==> config.mk <==
export PLATFORM = asap7
export DESIGN_NAME = multiplexor_n_a_1_sec
export DESIGN_NICKNAME = d
export VERILOG_FILES = /design/src/rtl/multiplexor_n_a_1_sec.sv
export SDC_FILE = /design/constraint.sdc
export NUM_CORES = 1
export LEC_CHECK = 0
export BUFFER_PORTS_ARGS = -buffer_cell BUFx2_ASAP7_75t_R
export CORE_MARGIN = 1
export CORE_UTILIZATION = 49
export CORNER = BC
export DETAILED_ROUTE_END_ITERATION = 8
export GPL_TIMING_DRIVEN = 0
export PLACE_DENSITY_LB_ADDON = 0.15
export SETUP_SLACK_MARGIN = 15.0
export SYNTH_ARGS = -nofsm -noshare
export SYNTH_HDL_FRONTEND = slang
export SYNTH_SLANG_ARGS = --single-unit
==> constraint.sdc <==
# times in ps, capacitances in fF
create_clock -name clk -period 350 [get_ports clk]
set_input_delay 17.5 -clock clk [delete_from_list [all_inputs] [get_ports clk]]
set_output_delay 17.5 -clock clk [all_outputs]
set_load 0.5 [all_outputs]
==> src/rtl/multiplexor_n_a_1_sec.sv <==
// N-channel registered multiplexer with fixed-select or round-robin grant.
// Every input channel and the output stage use a valid/ready handshake.
// The output stage holds one entry and can drain and reload on the same edge.

// Per-channel accept: a channel is ready only when it holds the grant
// and the output register can take new data.
module multiplexor_n_a_1_sec_lane #(
    parameter int SW  = 2,
    parameter int IDX = 0
) (
    input  logic          rst_n,
    input  logic          load_en,
    input  logic          grant_valid,
    input  logic [SW-1:0] grant,
    output logic          in_ready
);
    assign in_ready = rst_n & load_en & grant_valid & (grant == SW'(IDX));
endmodule

module multiplexor_n_a_1_sec #(
    parameter int WIDTH = 8,
    parameter int N     = 4,
    parameter int SW    = $clog2(N)
) (
    input  logic               clk,
    input  logic               rst_n,
    input  logic [N*WIDTH-1:0] in_data,
    input  logic [N-1:0]       in_valid,
    output logic [N-1:0]       in_ready,
    input  logic               mode,
    input  logic [SW-1:0]      sel,
    output logic [WIDTH-1:0]   out_data,
    output logic [SW-1:0]      out_chan,
    output logic               out_valid,
    input  logic               out_ready
);
    logic             load_en;
    logic             grant_valid;
    logic [SW-1:0]    grant;
    logic [SW-1:0]    ptr;
    logic             xfer;
    logic [WIDTH-1:0] grant_data;
    int               idx;

    assign load_en = ~out_valid | out_ready;

    // Grant: explicit select (out-of-range select never matches) or a
    // round-robin scan starting at ptr.
    always_comb begin
        grant_valid = 1'b0;
        grant       = '0;
        idx         = 0;
        if (!mode) begin
            for (int k = 0; k < N; k++) begin
                if (sel == SW'(k) && in_valid[k]) begin
                    grant_valid = 1'b1;
                    grant       = SW'(k);
                end
            end
        end else begin
            for (int i = 0; i < N; i++) begin
                idx = (int'(ptr) + i) % N;
                if (!grant_valid && in_valid[idx]) begin
                    grant_valid = 1'b1;
                    grant       = SW'(idx);
                end
            end
        end
    end

    assign xfer       = grant_valid & load_en;
    assign grant_data = in_data[int'(grant)*WIDTH +: WIDTH];

    for (genvar k = 0; k < N; k++) begin : g_lane
        multiplexor_n_a_1_sec_lane #(.SW(SW), .IDX(k)) u_lane (
            .rst_n       (rst_n),
            .load_en     (load_en),
            .grant_valid (grant_valid),
            .grant       (grant),
            .in_ready    (in_ready[k])
        );
    end

    // Output register and round-robin pointer; a transfer wins over a drain.
    always_ff @(posedge clk or negedge rst_n) begin
        if (!rst_n) begin
            out_valid <= 1'b0;
            out_data  <= '0;
            out_chan  <= '0;
            ptr       <= '0;
        end else if (xfer) begin
            out_valid <= 1'b1;
            out_data  <= grant_data;
            out_chan  <= grant;
            if (mode)
                ptr <= (grant == SW'(N-1)) ? '0 : grant + 1'b1;
        end else if (out_ready) begin
            out_valid <= 1'b0;
        end
    end
endmodule

==> results of run 1 <==
## report_power, final
group,internal (mW),switching (mW)
registers,0.0762,0.0167
logic,0.100,0.0803
clock network,0.0307,0.0195
total,0.207,0.117
## Yosys cell counts (2+ instances only)
| cell | number |
|---|---|
| AO21x1 | 7 |
| BUFx2 | 5 |
| AO31x2 | 8 |
| OR2x2 | 3 |
| OA21x2 | 3 |
| AND2x2 | 20 |
| BUFx3 | 4 |
| BUFx6f | 3 |
| OR3x2 | 2 |
| NAND2x1 | 5 |
| INVx2 | 3 |
| OR4x1 | 4 |
| AO221x1 | 16 |
| OA211x2 | 6 |
| AOI211x1 | 2 |
| AND3x1 | 3 |
| NOR2x1 | 11 |
| DFFASRHQNx1 | 13 |
| OR3x1 | 2 |
| AND4x1 | 4 |
| INVx1 | 15 |
## layout make-up
class | count | area (um2)
fill | 214 | 12.7
multi-input combinational | 104 | 12.2
sequential | 13 | 4.93
timing repair buffer | 58 | 4.23
buffer | 14 | 1.53
tap | 46 | 1.34
inverter | 19 | 0.919
tie | 13 | 0.569
clock buffer | 4 | 0.452
## flip-flops by register name (all words and copies together), names as in the netlist
signal     cells
out_valid      1
ptr            2
out_chan       2
out_data       8
## per-layer routing
metal	part of all wire [%]	up-vias
M6	0	0
M5	7.1	0
M7	0	-
M3	46	122
M1	-	675
M2	35	840
M4	12	29
## kinds of logic (layout without fill, tap and decap cells)
kind of cell           count (synthesis)  count (layout)  share of synthesized area (%)
other                                  1              13                          0.223
flip-flops                            13              13                           25.1
XOR/XNOR                               1               1                          0.817
AND/OR/NAND/NOR                       57              57                           27.2
AO/OA/AOI/OAI                         46              46                           34.2
buffers and inverters                 33              95                           12.5
## cells in the final DEF (no fill, tap or decap), drive strengths merged, types with 6 or more instances in the layout
master     count
BUF           76
OA211          6
INV           19
AO21           8
DFFASRHQN     13
AO221         16
AND2          20
TIEHI         13
NOR2          12
AO31           8
## worst max path at each step
stage	start	endpoint	slack (ps)	depth (start not counted)
2_1_floorplan	ptr[1]	in_ready[2]	127	8
3_3_place_gp	ptr[1]	in_ready[2]	102	9
3_5_place_dp	ptr[1]	in_ready[3]	97	9
4_1_cts	ptr[1]	in_ready[3]	61	9
5_1_grt	ptr[1]	in_ready[3]	49	9
6_report	ptr[1]	in_ready[3]	61	9
## per-stage QoR
stage / hold WS (ps) / setup slack [ps] / instances / cell area, um2 / util (%)
after global placement: 22.5 / 102 / 263 / 25.4 / 65.4
after global routing: 2.81 / 49.5 / 271 / 26.2 / 67.3
after detailed placement: 22.8 / 97.1 / 263 / 25.4 / 65.4
after CTS: 3.18 / 60.7 / 271 / 26.2 / 67.3
after floorplan: 0.597 / 127 / 163 / 20.2 / -
final: 4.04 / 61.0 / 271 / 26.2 / 67.3
## critical path, cell delays in order, from the launching register on
cell and delay, ps:
DFFASRHQNx1 59, INVx2 15, OR4x1 28, AO21x2 20, NAND3x1 24, BUFx3 25
AND2x2 18, AND4x1 23, BUFx2 14, BUFx2 12
==> key figures, run 1 <==
Status
  – Outcome: completed

Detailed routing
  – Post-DR vias/cell: between 6 and 7
  – Post-route ant nets: 0
  – WL M4: 55 um
  – Initial DRC Count: 59
  – Final WL: 448 um
  – DR vias: roughly 1.7k
  – DRC viols: 0
  – Wire length on M2: 155 um
  – Pre-antenna DRT Iters: 4
  – Detail Route M3 WL: 205 um
  – Mean routed wirelength per cell: approximately 1.7 um

Timing
  – Fmax: 3.46 GHz
  – Final setup fails: 0
  – Max-slew violations: 0
  – Final Hold Viols: 0
  – Min cycle time layout: 289 ps
  – Period utilization: 82.6%
  – Worst slew margin: 84.6%
  – Setup_tns: 0 ps
  – Final Skew: approximately 0.84 ps
  – Worst Tran Pin Value: roughly 50 ps
  – RSZ-0062 raised after global routing: no

Global routing
  – Tot GR Track Use: 8.33%
  – GRT overflow: 0
  – M2 Usage GRT: 17.5%
  – GR Util M3: 16.2%
  – Global route hottest layer: M2
  – Vias in the first global route: 1,715
  – Largest net degree at the start of global routing: 17
  – M4 usage: 2.96%
  – First-pass GRT wire length: ~740 um

CTS
  – Clock root cell: BUFx2
  – Skew-Pair Late Insertion Delay: 30 ps
  – Post-CTS setup buffer count: 0
  – # resized after CTS: 0
  – Clock-pin slew on the worst setup and hold paths: around 18 ps
  – CTS Hold Bufs: 4
  – Buffer depth of the longest clock path: 2
  – CTS buffer count: 3
  – H-Tree Depth: 1
  – TritonCTS clock tree: done
  – Clock sink count: 13

Critical path
  – Origin of the critical flop-to-flop path: ptr[1]
  – R2R cell count: 7
  – Worst R2R Setup Slack: ~130 ps
  – Crit end category: primary output
  – Crit path launch type: flip-flop
  – Worst EP arrival: 272 ps
  – Critical path peak fanout: 10
  – Path type of the worst setup path: flip-flop to primary output
  – FF-to-FF End: out_data[7]
  – Crit path required time: 333 ps

Logic synthesis
  – Mapped Cells: ~150
  – Yosys warns: 1
  – Cell type with the largest total area after synthesis: DFFASRHQNx1
  – Post-synth top area share: 25.1%
  – Synth Flop Type: DFFASRHQNx1
  – Syn Area/Cell: 0.130 um2
  – Synthesized area: ~20 um2
  – Seq cells post-synth: 13
  – Fraction of registers with async set/reset: 100%
  – Main area contributors after synthesis: DFFASRHQNx1 (25%), AO221x1 (12%), AO31x2 (9.5%)
  – Register area share after synthesis: 25.1%
  – Netlist cell types: 33

Floorplan
  – Initial Util: around half
  – Core region area: 38.9 um2
  – Num ports: 57
  – FP Rows: 23
  – Die area: 69.4 um2
  – Die X: 8.33 um
  – Die H: around 8.3 um

Placed design
  – Port Buf Inserts: 54
  – DP HPWL: 372 um
  – Gp weighted congestion: 0.490

Pwr
  – Leak: between 10 and 15 nW
  – Worst vdd ir: 0.00347 V
  – Power, Total: 0.324 mW
  – Pwr dens: 12,400 nW/um2

Min path
  – Hold Crit Endpoint: out_valid
  – Hold Path Origin: out_ready
  – Hold Crit Class: input port to flip-flop
  – Hold path depth: 3

Finish
  – Antenna cells: 0
  – Final layout net count: 268
  – Area Overhead vs Synth: 33.3%
  – Fraction of layout cells with a size suffix above 1: 56.0%

Run
  – Max-cap violations: 0
Note: power is estimated with default switching activity, not from simulation.
==> run 2: changes to the inputs <==
ABC_AREA = 1   (was not set)
CORE_UTILIZATION = 48   (was 49)
clock period = 250 ps   (was 350 ps; I/O delays follow)
==> run 2 against run 1 <==
Net effect:
- the run now ends with negative setup slack unresolved
- flip-flop and latch count stayed put
- hold slack worse by 1.5 ps
- via count is 35% higher
- count of clock-buffer cells in the layout stayed put
- global-route usage is 1.2 points higher
- setup slack worse by 110 ps
- core utilization is 10 points higher
- cell count is 43% higher
- sequential power is 71% higher
- largest power group unchanged
==> key figures, run 2 <==
Placed design
  – Placed instance area: 29.3 um2 (+15%)
  – DP HPWL: 412 um (+11%)
  – Gp weighted congestion: 0.544 (+11%)
  – Post-place setup slack: -58.4 ps (-156 ps)
  – Port Buf Inserts: 56 (+3.7%)

Finish
  – Largest Register: out_data
  – Commonest non-fill, non-tap cell in the layout: BUFx2
  – Most frequent cells in the layout: BUFx2 (69), BUFx3 (36), AOI21x1 (31)
  – Layout Utilization: 77.3% (+10 points)
  – Final layout net count: 380 (+42%)
  – Fraction of layout cells with a size suffix above 1: 48.4% (-7.6 points)
  – Area Overhead vs Synth: 55.3%
  – Antenna cells: 0 (unchanged)
  – Number of flip-flops under the largest register name: 8 (unchanged)
  – Design area: 36.1 um2 (+38%)
  – Regs by FF count: out_data (8), out_chan (2), ptr (2)

Timing
  – RSZ-0062 raised after global routing: yes
  – Fmax: 3.32 GHz
  – Worst Tran Pin Value: 50.8 ps (+1.53 ps)
  – Final worst slack: -51.2 ps (-112 ps)
  – Min cycle time layout: 301 ps
  – Max-slew violations: 0 (unchanged)
  – Final setup fails: 16 (+16)
  – Final Hold Slack: 2.55 ps (-1.49 ps)
  – Worst slew margin: 84.1% (-0.48 points)
  – Final Hold Viols: 0 (unchanged)
  – Period utilization: 120%
  – Final Skew: 1.19 ps (+0.348 ps)

Critical path
  – Crit path launch type: flip-flop
  – Path type of the worst setup path: flip-flop to primary output
  – Crit end category: primary output
  – Worst EP arrival: 289 ps (+17 ps)
  – Crit-path cells: BUFx6f > XOR2x2 > OAI21x1 > AOI21x1 > NAND3x1 > INVx2 > OAI21x1 > BUFx3 > NAND2x2 > INVx2 > AND3x2 > BUFx3 > BUFx3
  – Crit path required time: 238 ps (-95 ps)
  – Max stage delay on crit path: 57 ps (-2 ps)
  – Critical path peak fanout: 7 (-3)
  – CP most frequent cell: BUFx3
  – CP max-delay cell: DFFASRHQNx1

Detailed routing
  – Final WL: 614 um (+37%)
  – Mean routed wirelength per cell: 1.59 um (-4.0%)
  – Post-DR vias/cell: 5.80 (-5.6%)
  – Detail Route M3 WL: 328 um (+60%)
  – Post-route ant nets: 0 (unchanged)
  – WL M4: 54 um (-1.8%)
  – DRC viols: 0 (unchanged)
  – Pre-antenna DRT Iters: 2 (-2)
  – DR vias: 2,246 (+35%)
  – Initial DRC Count: 19 (-68%)
  – Wire length on M2: 184 um (+19%)

CTS
  – Clock root cell: BUFx2
  – Clock-pin slew on the worst setup and hold paths: 18 ps (about the same)
  – Skew-Pair Late Insertion Delay: 31 ps (about the same)
  – Buffer depth of the longest clock path: 2 (unchanged)
  – H-Tree Depth: 1 (unchanged)
  – CTS buffer count: 3 (unchanged)
  – Clock sink count: 13 (unchanged)
  – TritonCTS clock tree: done

Logic synthesis
  – Register area share after synthesis: 21.2% (-3.9 points)
  – Synthesized area: 23.2 um2 (+18%)
  – Post-synth top area share: 21.2% (-3.9 points)
  – Cell with the most instances after synthesis: NAND2x1
  – Seq cells post-synth: 13 (unchanged)
  – Netlist cell types: 24 (-27%)
  – Main area contributors after synthesis: DFFASRHQNx1 (21%), AOI21x1 (16%), NAND2x1 (14%)
  – Syn Area/Cell: 0.109 um2 (-16%)
  – Mapped Cells: 213 (+41%)
  – Yosys warns: 1 (unchanged)
  – Synth Flop Type: DFFASRHQNx1
  – Fraction of registers with async set/reset: 100% (unchanged)
  – Most frequent cells after synthesis: NAND2x1 (38), NOR2x1 (37), AOI21x1 (31)
  – Cell type with the largest total area after synthesis: DFFASRHQNx1

Global routing
  – Tot GR Track Use: 9.51% (+1.2 points)
  – Vias in the first global route: 2,189 (+28%)
  – GRT overflow: 0 (unchanged)
  – Largest net degree at the start of global routing: 14 (-3)
  – First-pass GRT wire length: 962 um (+31%)

Floorplan
  – FP Rows: 25 (+8.7%)
  – Die X: 8.96 um (+7.5%)
  – Die area: 80.2 um2 (+16%)
  – Core region area: 46.7 um2 (+20%)
  – Initial Util: 49.8% (-0.71 points)
  – Die H: 8.96 um (+7.5%)
  – Num ports: 57 (unchanged)

Run
  – Max-cap violations: 0 (unchanged)

Min path
  – Hold Crit Class: input port to flip-flop

Pwr
  – Power, Total: 1.30 mW (+300%)
  – Leak: 21.6 nW (+58%)
  – Worst vdd ir: 0.00885 V (+150%)
  – Pwr dens: 36,200 nW/um2 (+190%)

Status
  – Outcome: complete, but fails checks
  – Failing checks: negative setup slack
[run 2: changes by cell type in the layout (fill, tap and decap cells not counted), sizes merged, moves of 8 or more]
cell   before  now
AOI21       0   31
BUF        76  121
NOR2       12   39
AO31        8    0
INV        19   32
NAND2       5   41
AND2       20   10
AO221      16    0
OAI21       1   14
[run 2: cell families after synthesis]
logic type             synth area share, %
other                                0.188
flip-flops                            21.2
buffers and inverters                 9.92
AND/OR/NAND/NOR                       40.7
XOR/XNOR                              1.44
AO/OA/AOI/OAI                         26.5
[run 2: final cells by class]
| class | count | area (um2) |
|---|---|---|
| multi-input cells | 158 | 17.1 |
| fillers | 250 | 10.6 |
| repair buffers | 108 | 9.37 |
| flip-flops and latches | 13 | 4.93 |
| inverters | 32 | 1.50 |
| well taps | 50 | 1.46 |
| plain buffers | 9 | 0.889 |
| tie cells | 13 | 0.569 |
| clock buffers | 4 | 0.292 |
[run 2: worst max-delay path: cells and delay by family, from the launching register on]
family                    cells  cell delay [ps]
AOI/OAI and AO/OA             3               45
buffers and inverters         6               79
and+or+nand+nor               3               44
DFF                           1               57
xor gates and xnor gates      1               26
[run 2: where the power goes]
group	internal [mW]	switching, mW
Sequential	0.136	0.0231
Clock	0.0213	0.0276
Combinational	0.527	0.570
[run 2: what timing repair did]
item / CTS / global route
pin swaps: 24 / 18
hold buffers: 11 / 0
hold endpoints to repair: 21 / 0
setup buffers: 33 / 6
endpoints found under the setup margin: 17 / 16
gates cloned: 1 / 1
resized for setup: 33 / 10
[run 2: metrics by stage]
stage	cells	setup TNS (ps)
after floorplan	225	-214
after global placement	331	-554
after detailed placement	331	-567
after CTS	380	-343
after global routing	387	-568
final	387	-483
[run 2: path summary, 6_finish.rpt]
| kind | startpoint | to | slack (ps) | cells after the start |
|---|---|---|---|---|
| setup / recovery | ptr[0] | in_ready[0] | -51 | 13 |
| hold / removal | in_data[18] | out_data[2] | 3 | 4 |
| setup reg to reg | ptr[0] | out_data[1] | -37 | 13 |
| hold reg to reg | out_valid | out_valid | 44 | 1 |
| max in group asynchronous | rst_n | out_valid | 225 | 3 |
| min in group asynchronous | rst_n | out_data[0] | 11 | 3 |
[run 2: layer usage]
metal,share of wire (%),global-route usage (%),vias up
M3,53,21.9,130
M2,30,17.7,1173
M6,0,0,0
M1,-,-,898
M4,8.8,1.89,45
M5,7.7,4.29,0
M7,0,0,-
